File: src/rtl/atmega_pio_arb.sv
// Round-robin arbiter that shares one atmega_pio register port among NUM_REQ masters.
// Each grant runs exactly one PIO access (IDLE -> ACCESS -> ACK); m_lock keeps ownership for RMW.
module atmega_pio_arb #(
    parameter int NUM_REQ           = 2,
    parameter int BUS_ADDR_DATA_LEN = 8,
    parameter int PORT_WIDTH        = 8
) (
    input  logic                                 clk,
    input  logic                                 rst,
    input  logic [NUM_REQ-1:0]                   m_req,
    input  logic [NUM_REQ-1:0]                   m_lock,
    input  logic [NUM_REQ-1:0]                   m_wr,
    input  logic [NUM_REQ-1:0]                   m_rd,
    input  logic [NUM_REQ*BUS_ADDR_DATA_LEN-1:0] m_addr,
    input  logic [NUM_REQ*PORT_WIDTH-1:0]        m_wdata,
    output logic [NUM_REQ-1:0]                   m_ack,
    output logic [PORT_WIDTH-1:0]                m_rdata,
    output logic [1:0]                           grant_id,
    output logic                                 busy,
    output logic [BUS_ADDR_DATA_LEN-1:0]         pio_addr,
    output logic                                 pio_wr,
    output logic                                 pio_rd,
    output logic [PORT_WIDTH-1:0]                pio_wdata,
    input  logic [PORT_WIDTH-1:0]                pio_rdata
);
    localparam int AW = BUS_ADDR_DATA_LEN;
    localparam int DW = PORT_WIDTH;

    typedef enum logic [1:0] {IDLE, ACCESS, ACK} state_t;

    state_t        state_q, state_d;
    logic [1:0]    grant_q, grant_d;
    logic [1:0]    last_q, last_d;
    logic [1:0]    owner_q, owner_d;
    logic          lock_valid_q, lock_valid_d;
    logic [AW-1:0] addr_q, addr_d;
    logic [DW-1:0] wdata_q, wdata_d;
    logic          wr_q, wr_d;
    logic          rd_q, rd_d;
    logic [DW-1:0] rdata_q;

    logic [3:0]    elig;
    logic [3:0]    lock_pad;
    logic          lock_release;
    logic          win_found;
    logic [1:0]    win_idx;

    function automatic logic [1:0] rr_next(input logic [1:0] base, input int k);
        logic [2:0] sum;
        sum = {1'b0, base} + 3'(k);
        if (sum >= 3'(NUM_REQ)) sum = sum - 3'(NUM_REQ);
        return sum[1:0];
    endfunction

    // Descending scan so the closest master after last_q is the one left standing.
    always_comb begin
        lock_pad     = 4'(m_lock);
        elig         = 4'(m_req & (m_wr | m_rd));
        lock_release = lock_valid_q & ~lock_pad[owner_q];
        if (lock_valid_q && !lock_release) elig = elig & (4'b0001 << owner_q);
        win_found = 1'b0;
        win_idx   = '0;
        for (int k = NUM_REQ; k >= 1; k--) begin
            if (elig[rr_next(last_q, k)]) begin
                win_found = 1'b1;
                win_idx   = rr_next(last_q, k);
            end
        end
    end

    always_comb begin
        state_d      = state_q;
        grant_d      = grant_q;
        last_d       = last_q;
        owner_d      = owner_q;
        lock_valid_d = lock_valid_q;
        addr_d       = addr_q;
        wdata_d      = wdata_q;
        wr_d         = wr_q;
        rd_d         = rd_q;
        unique case (state_q)
            IDLE: begin
                if (lock_release) lock_valid_d = 1'b0;
                if (win_found) begin
                    state_d      = ACCESS;
                    grant_d      = win_idx;
                    last_d       = win_idx;
                    owner_d      = win_idx;
                    lock_valid_d = lock_pad[win_idx];
                    for (int i = 0; i < NUM_REQ; i++) begin
                        if (win_idx == 2'(i)) begin
                            addr_d  = m_addr[i*AW +: AW];
                            wdata_d = m_wdata[i*DW +: DW];
                            wr_d    = m_wr[i];
                            rd_d    = m_rd[i];
                        end
                    end
                end
            end
            ACCESS:  state_d = ACK;
            ACK:     state_d = IDLE;
            default: state_d = IDLE;
        endcase
    end

    always_ff @(posedge clk or posedge rst) begin
        if (rst) begin
            state_q      <= IDLE;
            grant_q      <= '0;
            last_q       <= 2'(NUM_REQ - 1);
            owner_q      <= '0;
            lock_valid_q <= 1'b0;
        end else begin
            state_q      <= state_d;
            grant_q      <= grant_d;
            last_q       <= last_d;
            owner_q      <= owner_d;
            lock_valid_q <= lock_valid_d;
        end
    end

    // Command and read data are only observed through state-gated outputs, so they carry no reset.
    always_ff @(posedge clk) begin
        addr_q  <= addr_d;
        wdata_q <= wdata_d;
        wr_q    <= wr_d;
        rd_q    <= rd_d;
        if (state_q == ACCESS) rdata_q <= pio_rd ? pio_rdata : '0;
    end

    assign busy      = (state_q != IDLE);
    assign grant_id  = grant_q;
    assign pio_wr    = (state_q == ACCESS) & wr_q;
    assign pio_rd    = (state_q == ACCESS) & rd_q & ~wr_q;
    assign pio_addr  = (state_q == ACCESS) ? addr_q : '0;
    assign pio_wdata = (state_q == ACCESS) ? wdata_q : '0;
    assign m_rdata   = (state_q == ACK) ? rdata_q : '0;

    always_comb begin
        m_ack = '0;
        for (int i = 0; i < NUM_REQ; i++) begin
            m_ack[i] = (state_q == ACK) && (grant_q == 2'(i));
        end
    end
endmodule

File: config.mk
export PLATFORM = asap7
export DESIGN_NAME = atmega_pio_arb
export DESIGN_NICKNAME = d
export VERILOG_FILES = /design/src/rtl/atmega_pio_arb.sv
export SDC_FILE = /design/constraint.sdc
export NUM_CORES = 1
export LEC_CHECK = 0
export BUFFER_PORTS_ARGS = -buffer_cell BUFx2_ASAP7_75t_R
export CORE_ASPECT_RATIO = 1.25
export CORE_MARGIN = 0.75
export CORE_UTILIZATION = 26
export CORNER = WC
export CTS_BUF_LIST = BUFx4_ASAP7_75t_R BUFx8_ASAP7_75t_R
export CTS_CLUSTER_SIZE = 28
export DETAILED_ROUTE_END_ITERATION = 6
export GPL_TIMING_DRIVEN = 0
export PLACE_DENSITY = 0.56
export SETUP_SLACK_MARGIN = 40.0
export SLEW_MARGIN = 10
export SYNTH_ARGS = -nofsm -noshare
export SYNTH_HDL_FRONTEND = slang
export SYNTH_SLANG_ARGS = --single-unit
File: constraint.sdc
# times in ps, capacitances in fF
create_clock -name clk -period 730 [get_ports clk]
set_input_delay 73 -clock clk [delete_from_list [all_inputs] [get_ports clk]]
set_output_delay 73 -clock clk [all_outputs]
set_load 2 [all_outputs]
==> metrics.txt, run 1 <==
number of setup buffers added after CTS 0; maxcap violations 0; unique cell type count in the Yosys netlist 24; Crit. End Element output pin; Leakage Power about 400 nW; class of the most critical hold timing path input port to async pin; worst slew slack as a fraction of its limit ~68%; status finished clean; portion of the post-synthesis area used by sequential elements approximately 38%; ratio of cells with drive above 1 in the final layout between 50% and 60%; worst-case vdd ir drop 1.87 mV; Chip Width approximately 10 um; transition time at the pin with the least slew margin between 100 and 150 ps; number of vias per cell after detailed routing between 5 and 6; power per unit of standard cell area 7110 nW/um^2; residual antenna-violating net count after detailed routing 0; required time reported for the critical path endpoint roughly 660 ps; Hold Fails Final Rpt 0; commonest non-fill, non-tap cell in the layout BUFx2_ASAP7_75t_R; total of hold buffers inserted after clock tree synthesis 0; pin count of the biggest net entering global routing 11; number of clock buffers inserted by TritonCTS 5; count of TritonRoute iterations in the first routing pass 2; Reg clk slew, reported paths just under 30 ps; # H-tree levels 2; post-route clock skew around 4.7 ps; die height 12.5 um; Power, Total roughly 0.00024 W; count of routing violations after the opening detailed-route iteration 33; unrepaired setup endpoints after global routing no; total core area about 94 sq um; total die area 129 sq um; # resized after CTS 0; remaining routing DRC violations 0; final worst path period share 66.1%; I/O Buffers 79; starting density of the core around a quarter; post-place setup slack ~330 ps; buffer levels on the longest clock path 2; type of the worst setup path register to output pin; antenna fix cells 0; number of warning messages in the yosys log 1; vias post-DR between 2000 and 2500; Fmax between 2000 and 2500 MHz; area growth from synthesis to final layout 35.9%; post-detailed-route wirelength per cell between 1.5 and 2 um; post-synthesis instance area 25.2 sq um; post-route worst setup slack 247 ps; grt total ovfl 0; first-pass GRT wire length approximately 930 um; worst hold slack about 5.2 ps; hpwl dp roughly 470 um; commonest cells after routing, fill and taps aside BUFx2_ASAP7_75t_R (89), DFFHQNx1_ASAP7_75t_R (26), AO21x1_ASAP7_75t_R (21); cell count after placement around 360; I/O Pins 81; mean post-synth cell area approximately 0.13 sq um; CP Launch Type register; gr usage total 5.78%; Detailed Route WL 607 um; Data arrival, critical path 410 ps; maximum fanout encountered on the critical timing path 10; clock latency on the worst-skew pair 77 ps; via count of the first global-routing pass about 2000; root buffer selected by CTS BUFx4_ASAP7_75t_R; Final #Nets approximately 340; number of failing setup endpoints in the final timing report 0; CTS tree done; Slew Viols, Final 0; final RePlAce weighted congestion roughly 0.57; CTS Sinks 31; post-synthesis cell count approximately 200; cell row count 40; number of flip-flops and latches in the synthesized netlist 31; post-route setup TNS 0 ps; fin crit period between 400 and 500 ps; count of non-filler cells in the finished layout 367
[area by class of cell]
type                            instances  area (sq um)
Clock buffer                            7         0.714
Buffer                                 19          1.72
Timing Repair Buffer                   79          5.76
Tap cell                               80          2.33
Sequential cell                        31          9.48
Inverter                               16         0.802
Tie cell                                6         0.262
Multi-Input combinational cell        128          13.1
Fill cell                             511          60.2
Clock inverter                          1        0.0583
[sequential cells by signal, summed over array words and instances, names as in the netlist]
name / flops
addr_q: 8
rdata_q: 8
wdata_q: 8
state_q: 2
last_q: 1
lock_valid_q: 1
owner_q: 1
rd_q: 1
wr_q: 1
[where the power goes]
group / total, W / switching, W / internal, W
logic: 0.000126 / 0.0000635 / 0.0000627
registers: 0.0000907 / 0.0000137 / 0.0000769
clock network: 0.0000264 / 0.0000126 / 0.0000137
total: 0.000244 / 0.0000899 / 0.000153
[cell families after synthesis]
| family | synth area share [%] |
|---|---|
| compound gates | 34.3 |
| buf+inv | 10.0 |
| flops | 37.6 |
| other cells | 0.347 |
| simple gates | 17.7 |
[layer usage]
| layer | track usage (%) | vias to the layer above | routed length, um | part of all wire [%] |
|---|---|---|---|---|
| M3 | 10.7 | 130 | 269 | 44 |
| M1 | - | 843 | - | - |
| M5 | 3.69 | 0 | 57 | 9.4 |
| M4 | 1.88 | 53 | 42 | 6.9 |
| M7 | 0 | - | 0 | 0 |
| M2 | 12.3 | 1028 | 238 | 39 |
| M6 | 0 | 0 | 0 | 0 |
[Yosys cell counts (all sizes together)]
cell type / count / area share [%]
AO21: 22 / 7.7
INV: 16 / 3.2
AND3: 11 / 3.8
AO22: 8 / 4.6
OAI21: 5 / 2.3
OA31: 1 / 0.87
BUF: 19 / 6.8
AO31: 2 / 1.9
NOR2: 17 / 5.9
DFFHQN: 26 / 30
DFFASRHQN: 5 / 7.5
OA21: 19 / 7.7
OA211: 20 / 9.3
TIELO: 1 / 0.17
OR2: 2 / 0.69
AND2: 1 / 0.35
TIEHI: 1 / 0.17
NAND2: 20 / 6.9
[critical path, cell delays in order (launching register included)]
cell and delay, ps:
DFFASRHQNx1_ASAP7_75t_R 101, INVx1_ASAP7_75t_R 24, OR2x2_ASAP7_75t_R 32, BUFx3_ASAP7_75t_R 34, BUFx2_ASAP7_75t_R 68, NOR2x1_ASAP7_75t_R 31, BUFx2_ASAP7_75t_R 39
[final timing paths]
| check | endpoint | slack (ps) | start | cells after the start |
|---|---|---|---|---|
| min in group clk | rdata_q[7]$_SDFFCE_PN0P_ | 24 | pio_rdata[7] | 2 |
| min | owner_q[0]$_DFFE_PP0P_ | 5 | rst | 2 |
| min reg2reg | rdata_q[3]$_SDFFCE_PN0P_ | 98 | rdata_q[3]$_SDFFCE_PN0P_ | 2 |
| max in group asynchronous | last_q[0]$_DFFE_PP1P_ | 676 | rst | 2 |
| max | pio_wdata[1] | 247 | state_q[1]$_DFFE_PP0P_ | 6 |
| max reg2reg | addr_q[4]$_DFFE_PP_ | 328 | owner_q[0]$_DFFE_PP0P_ | 6 |
[through the flow]
step | instance area [sq um] | utilization, %
3_5_place_dp | 33.5 | 35.4
6_report | 34.2 | 36.2
4_1_cts | 34.2 | 36.2
5_1_grt | 34.2 | 36.2
2_1_floorplan | 25.4 | -
3_3_place_gp | 33.5 | 35.4
Power figures use the tool's default switching activity.
==> run 2, diff against run 1 <==
--- a/config.mk
+++ b/config.mk
@@ -5,6 +5,7 @@
 export SDC_FILE = /design/constraint.sdc
 export NUM_CORES = 1
 export LEC_CHECK = 0
+export ABC_AREA = 1
 export BUFFER_PORTS_ARGS = -buffer_cell BUFx2_ASAP7_75t_R
 export CORE_ASPECT_RATIO = 1.25
 export CORE_MARGIN = 0.75
==> constraint.sdc (replaced) <==
# times in ps, capacitances in fF
create_clock -name clk -period 451 [get_ports clk]
set_input_delay 45.1 -clock clk [delete_from_list [all_inputs] [get_ports clk]]
set_output_delay 45.1 -clock clk [all_outputs]
set_load 2 [all_outputs]
==> metrics.txt, run 2 <==
status finished clean; total die area 138 sq um (+6.9%); count of TritonRoute iterations in the first routing pass 4 (+2); Synth Flop Type DFFHQNx1_ASAP7_75t_R; antenna fix cells 0 (unchanged); CP Launch Type register; Fmax around 2500 MHz; clock latency on the worst-skew pair 78 ps (+2 ps); grt total ovfl 0 (unchanged); reg-to-reg critical path endpoint addr_q[7]$_DFFE_PP_; transition time at the pin with the least slew margin 131 ps (+28.7 ps); cell row count 42 (+5.0%); vias post-DR 2364 (+15%); post-synthesis instance area 27.2 sq um (+8.0%); registers with the most flip-flops addr_q: 8 flops, rdata_q: 8 flops, wdata_q: 8 flops; buffer levels on the longest clock path 2 (unchanged); Data arrival, critical path 353 ps (-57 ps); first-pass GRT wire length 1090 um (+17%); post-detailed-route wirelength per cell 1.52 um (-8.2%); logic depth of the worst register-to-register path 9 (+3); sequential cell area 9.48 sq um (unchanged); area growth from synthesis to final layout 49.3%; I/O Pins 81 (unchanged); total core area 103 sq um (+9.5%); maximum fanout encountered on the critical timing path 10 (unchanged); final worst path period share 88.2%; wire length on M2 257 um (+8.0%); post-route setup TNS 0 ps (unchanged); Crit Reg-Reg Startpoint owner_q[0]$_DFFE_PP0P_; # H-tree levels 2 (unchanged); residual antenna-violating net count after detailed routing 0 (unchanged); CTS tree done; FFs w/ async S/R, synth 16.1% (unchanged); Final #Nets 411 (+22%); die height 12.9 um (+3.4%); worst-case vdd ir drop 3.13 mV (+67%); M4 wire length 53 um (+26%); root buffer selected by CTS BUFx4_ASAP7_75t_R; number of vias per cell after detailed routing 5.30 (-5.3%); worst hold slack 1.51 ps (-3.67 ps); number of flip-flops and latches in the synthesized netlist 31 (unchanged); starting density of the core 26.3% (-0.38 points); type of the worst setup path register to output pin; pin count of the biggest net entering global routing 11 (unchanged); unrepaired setup endpoints after global routing yes; power per unit of standard cell area 10100 nW/um^2 (+41%); remaining routing DRC violations 0 (unchanged); cell with the most instances after synthesis OAI21x1_ASAP7_75t_R; Detailed Route WL 677 um (+12%); unique cell type count in the Yosys netlist 22 (-8.3%); hpwl dp 506 um (+6.5%); post-route clock skew 4.01 ps (-0.713 ps); Hold Fails Final Rpt 0 (unchanged); commonest cells after routing, fill and taps aside BUFx2_ASAP7_75t_R (131), OAI21x1_ASAP7_75t_R (62), INVx1_ASAP7_75t_R (32); reg-to-reg setup timing slack 67 ps (-261 ps); top post-synthesis cells by area DFFHQNx1_ASAP7_75t_R (28%), OAI21x1_ASAP7_75t_R (27%), AND3x1_ASAP7_75t_R (9.0%); count of routing violations after the opening detailed-route iteration 21 (-36%); worst slew slack as a fraction of its limit 58.9% (-9.0 points); commonest non-fill, non-tap cell in the layout BUFx2_ASAP7_75t_R; Chip Width 10.6 um (+3.3%); portion of the post-synthesis area used by sequential elements 34.8% (-2.8 points); number of warning messages in the yosys log 1 (unchanged); CTS Sinks 31 (unchanged); Crit. End Element output pin; leading cell types by count after synthesis OAI21x1_ASAP7_75t_R (62), INVx1_ASAP7_75t_R (33), AND3x1_ASAP7_75t_R (28); Reg clk slew, reported paths 31 ps (about the same); multi-input combinational cell area 14.1 sq um (+7.9%); fin crit period 398 ps; class of the most critical hold timing path input port to async pin; library cell with the largest summed area after synthesis DFFHQNx1_ASAP7_75t_R; mean post-synth cell area 0.125 sq um (-2.9%); required time reported for the critical path endpoint 406 ps (-251 ps); ratio of cells with drive above 1 in the final layout 45.3% (-11 points); timing startpoint of the critical path state_q[1]$_DFFE_PP0P_; maxcap violations 0 (unchanged); number of failing setup endpoints in the final timing report 0 (unchanged); I/O Buffers 79 (unchanged); number of clock buffers inserted by TritonCTS 5 (unchanged); final RePlAce weighted congestion 0.517 (-9.4%); via count of the first global-routing pass 2448 (+25%); post-synthesis cell count 218 (+11%); Leakage Power 466 nW (+16%); filler instances 551 (+7.8%); Slew Viols, Final 0 (unchanged); gr usage total 6.27% (+0.49 points); fraction of post-synthesis cell area in the top cell type by area 27.9% (-2.2 points); M3 WL 337 um (+25%)
run 2: cell type report:
cell class                      count  share of cell area [%]
Tie cell                            6                   0.646
Sequential cell                    31                    23.3
Multi-Input combinational cell    133                    34.8
Clock inverter                      1                   0.144
Buffer                             16                    4.85
Tap cell                           84                    6.03
Inverter                           36                    4.09
Clock buffer                        7                    1.94
Timing Repair Buffer              132                    24.1
run 2: layer usage:
layer	up-vias	GRT usage [%]	share of wire, %
M7	-	0	0
M6	0	0	0
M5	0	1.95	4.1
M4	42	2.26	7.8
M3	112	13.0	50
M2	1218	13.2	38
M1	992	-	-
run 2: metrics by stage:
stage	area [sq um]	utilization [%]	setup slack (ps)	instances	total power (W)
floorplan	27.4	-	73.3	222	0.000298
detailed placement	35.6	34.4	45.4	385	0.000345
global placement	35.6	34.4	44.5	385	0.000343
finish	40.6	39.2	53.2	446	0.000409
global route	40.6	39.2	39.1	446	0.000428
CTS	40.1	38.7	41.2	440	0.000406
run 2: critical path: stages, from the launching register on:
cell	delay, ps
DFFASRHQNx1_ASAP7_75t_R	96
BUFx6f_ASAP7_75t_R	36
BUFx6f_ASAP7_75t_R	25
BUFx2_ASAP7_75t_R	45
AND3x1_ASAP7_75t_R	36
BUFx2_ASAP7_75t_R	33
run 2: logic make-up (layout without fill, tap and decap cells):
family	Yosys count	after routing	share of synthesized area, %
AO/OA/AOI/OAI	75	75	32.6
AND/OR/NAND/NOR	58	58	19.4
buffers and inverters	52	192	12.9
flip-flops	31	31	34.8
other	2	6	0.322
run 2: timing repair:
action | 4_1_cts | 5_1_grt
pin swaps | 0 | 1
gates resized for setup | 7 | 0
hold endpoints to repair | 30 | 1
setup endpoints to repair | 22 | 30
hold buffers | 42 | 1
setup buffers | 5 | 5
run 2: worst max path at each step:
| stage | endpoint | cells after the start |
|---|---|---|
| floorplan | lock_valid_q$_DFFE_PP0P_ | 6 |
| global placement | lock_valid_q$_DFFE_PP0P_ | 6 |
| detailed placement | lock_valid_q$_DFFE_PP0P_ | 8 |
| CTS | pio_wdata[2] | 4 |
| global route | m_ack[0] | 5 |
| finish | pio_wdata[6] | 5 |
run 2: where the power goes:
group	internal [W]	switching (W)	total [W]
registers	0.000114	0.00000920	0.000123
clock network	0.0000249	0.0000220	0.0000470
logic	0.000101	0.000137	0.000239
total	0.000240	0.000168	0.000409
==> run 3, diff against run 2 <==
--- a/config.mk
+++ b/config.mk
@@ -8,7 +8,7 @@
 export ABC_AREA = 1
 export BUFFER_PORTS_ARGS = -buffer_cell BUFx2_ASAP7_75t_R
 export CORE_ASPECT_RATIO = 1.25
-export CORE_MARGIN = 0.75
+export CORE_MARGIN = 2
 export CORE_UTILIZATION = 26
 export CORNER = WC
 export CTS_BUF_LIST = BUFx4_ASAP7_75t_R BUFx8_ASAP7_75t_R
==> metrics.txt, run 3 (synthesized netlist as in run 2, its figures left out) <==
final worst path period share 90.0% (+1.8 points); remaining routing DRC violations 0 (unchanged); logic depth of the worst register-to-register path 9 (unchanged); grt total ovfl 0 (unchanged); busiest metal layer after global routing M2; count of TritonRoute iterations in the first routing pass 2 (-2); reg-to-reg critical path endpoint addr_q[7]$_DFFE_PP_; timing startpoint of the critical path state_q[0]$_DFFE_PP0P_; root buffer selected by CTS BUFx4_ASAP7_75t_R; Slew Viols, Final 0 (unchanged); M3 WL 324 um (-3.9%); M2 track utilization from global routing 9.23% (-4.0 points); Final #Nets 411 (unchanged); fin crit period 406 ps (+8.02 ps); required time reported for the critical path endpoint 406 ps (about the same); transition time at the pin with the least slew margin 133 ps (+1.80 ps); Crit. End Element output pin; Leakage Power 465 nW (-0.33%); I/O Pins 81 (unchanged); Crit Reg-Reg Startpoint owner_q[0]$_DFFE_PP0P_; Detailed Route WL 764 um (+13%); vias post-DR 2316 (-2.0%); instance area at placement 35.5 sq um (-0.16%); gr usage total 4.53% (-1.7 points); maximum fanout encountered on the critical timing path 8 (-2); number of clock buffers inserted by TritonCTS 5 (unchanged); maxcap violations 0 (unchanged); reg-to-reg setup timing slack 66 ps (about the same); M4 layer usage reported by global route 2.35% (+0.095 points); Global Route M3 Usage 8.21% (-4.8 points); total core area 100 sq um (-3.0%); pin count of the biggest net entering global routing 11 (unchanged); buffer levels on the longest clock path 2 (unchanged); Reg clk slew, reported paths 30 ps (about the same); worst slew slack as a fraction of its limit 58.4% (-0.56 points); CP Launch Type register; post-route setup TNS 0 ps (unchanged); residual antenna-violating net count after detailed routing 0 (unchanged); final RePlAce weighted congestion 0.515 (-0.41%); first-pass GRT wire length 1180 um (+8.2%); clock latency on the worst-skew pair 78 ps (about the same); cell row count 41 (-2.4%); I/O Buffers 79 (unchanged); worst-case vdd ir drop 2.49 mV (-21%); Hold Fails Final Rpt 0 (unchanged); number of vias per cell after detailed routing 5.22 (-1.6%); class of the most critical hold timing path input port to async pin; power per unit of standard cell area 10100 nW/um^2 (+0.76%); commonest non-fill, non-tap cell in the layout BUFx2_ASAP7_75t_R; unrepaired setup endpoints after global routing yes; starting density of the core 27.1% (+0.80 points); registers with the most flip-flops addr_q: 8 flops, rdata_q: 8 flops, wdata_q: 8 flops; hpwl dp 608 um (+20%); final design area excluding fillers 40.5 sq um (-0.32%); status finished clean; Fmax 2460 MHz (-2.0%); # H-tree levels 2 (unchanged); Data arrival, critical path 361 ps (+8 ps); post-detailed-route wirelength per cell 1.72 um (+13%); type of the worst setup path register to output pin; antenna fix cells 0 (unchanged); M4 wire length 67 um (+26%); total die area 203 sq um (+47%); die height 15.4 um (+19%); CTS tree done; area growth from synthesis to final layout 48.8%; post-route clock skew 4.00 ps (-0.00891 ps); ratio of cells with drive above 1 in the final layout 45.3% (unchanged); commonest cells after routing, fill and taps aside BUFx2_ASAP7_75t_R (132), OAI21x1_ASAP7_75t_R (62), INVx1_ASAP7_75t_R (32); number of failing setup endpoints in the final timing report 0 (unchanged); via count of the first global-routing pass 2250 (-8.1%); Worst setup endpoint pio_rd; count of routing violations after the opening detailed-route iteration 35 (+67%); Chip Width 13.1 um (+23%); wire length on M2 305 um (+19%); CTS Sinks 31 (unchanged)
-- run 3: layout make-up --
class / count / area [sq um]
Fill cell: 564 / 60.0
Tie cell: 6 / 0.262
Tap cell: 82 / 2.39
Multi-Input combinational cell: 133 / 14.1
Clock inverter: 1 / 0.0583
Clock buffer: 7 / 0.787
Buffer: 16 / 1.97
Inverter: 36 / 1.66
Sequential cell: 31 / 9.48
Timing Repair Buffer: 132 / 9.72
-- run 3: worst min path at each step --
stage,slack [ps],from,endpoint
5_1_grt,0.3,m_rd[0],rd_q$_DFFE_PP_
3_3_place_gp,65,rst,owner_q[0]$_DFFE_PP0P_
4_1_cts,2,m_rd[0],rd_q$_DFFE_PP_
6_report,3,rst,owner_q[0]$_DFFE_PP0P_
2_1_floorplan,34,rst,lock_valid_q$_DFFE_PP0P_
3_5_place_dp,66,rst,owner_q[0]$_DFFE_PP0P_
-- run 3: repair_timing --
action                                 4_1_cts  5_1_grt
resized for setup                            8        0
hold buffers                                42        0
setup endpoints to repair                   22       40
endpoints found under the hold margin       30        0
setup buffers                                1       10
-- run 3: per-layer routing --
metal	share of wire, %	vias up
M1	-	992
M5	8.6	0
M7	0	-
M2	40	1166
M6	0	0
M3	42	111
M4	8.8	47
-- run 3: through the flow --
step / power [W] / hold WS (ps) / util [%] / worst slack, ps / std cells
5_1_grt: 0.000431 / 0.317 / 40.3 / 30.0 / 444
3_3_place_gp: 0.000345 / 65.3 / 35.4 / 46.9 / 383
4_1_cts: 0.000404 / 1.52 / 39.5 / 39.1 / 434
2_1_floorplan: 0.000298 / 33.6 / - / 73.3 / 222
6_report: 0.000410 / 2.99 / 40.3 / 45.2 / 444
3_5_place_dp: 0.000346 / 65.5 / 35.4 / 47.2 / 383
-- run 3: power by group --
part	internal (W)	total [W]	switching [W]
sequential	0.000114	0.000124	0.00000987
combinational	0.000104	0.000240	0.000136
clock	0.0000249	0.0000467	0.0000218
total	0.000242	0.000410	0.000168
-- run 3: critical path, cell delays in order, from the launching register on --
cell                     delay (ps)
DFFASRHQNx1_ASAP7_75t_R         109
BUFx3_ASAP7_75t_R                42
NOR2x1_ASAP7_75t_R               25
AND3x1_ASAP7_75t_R               40
BUFx3_ASAP7_75t_R                33
BUFx3_ASAP7_75t_R                32
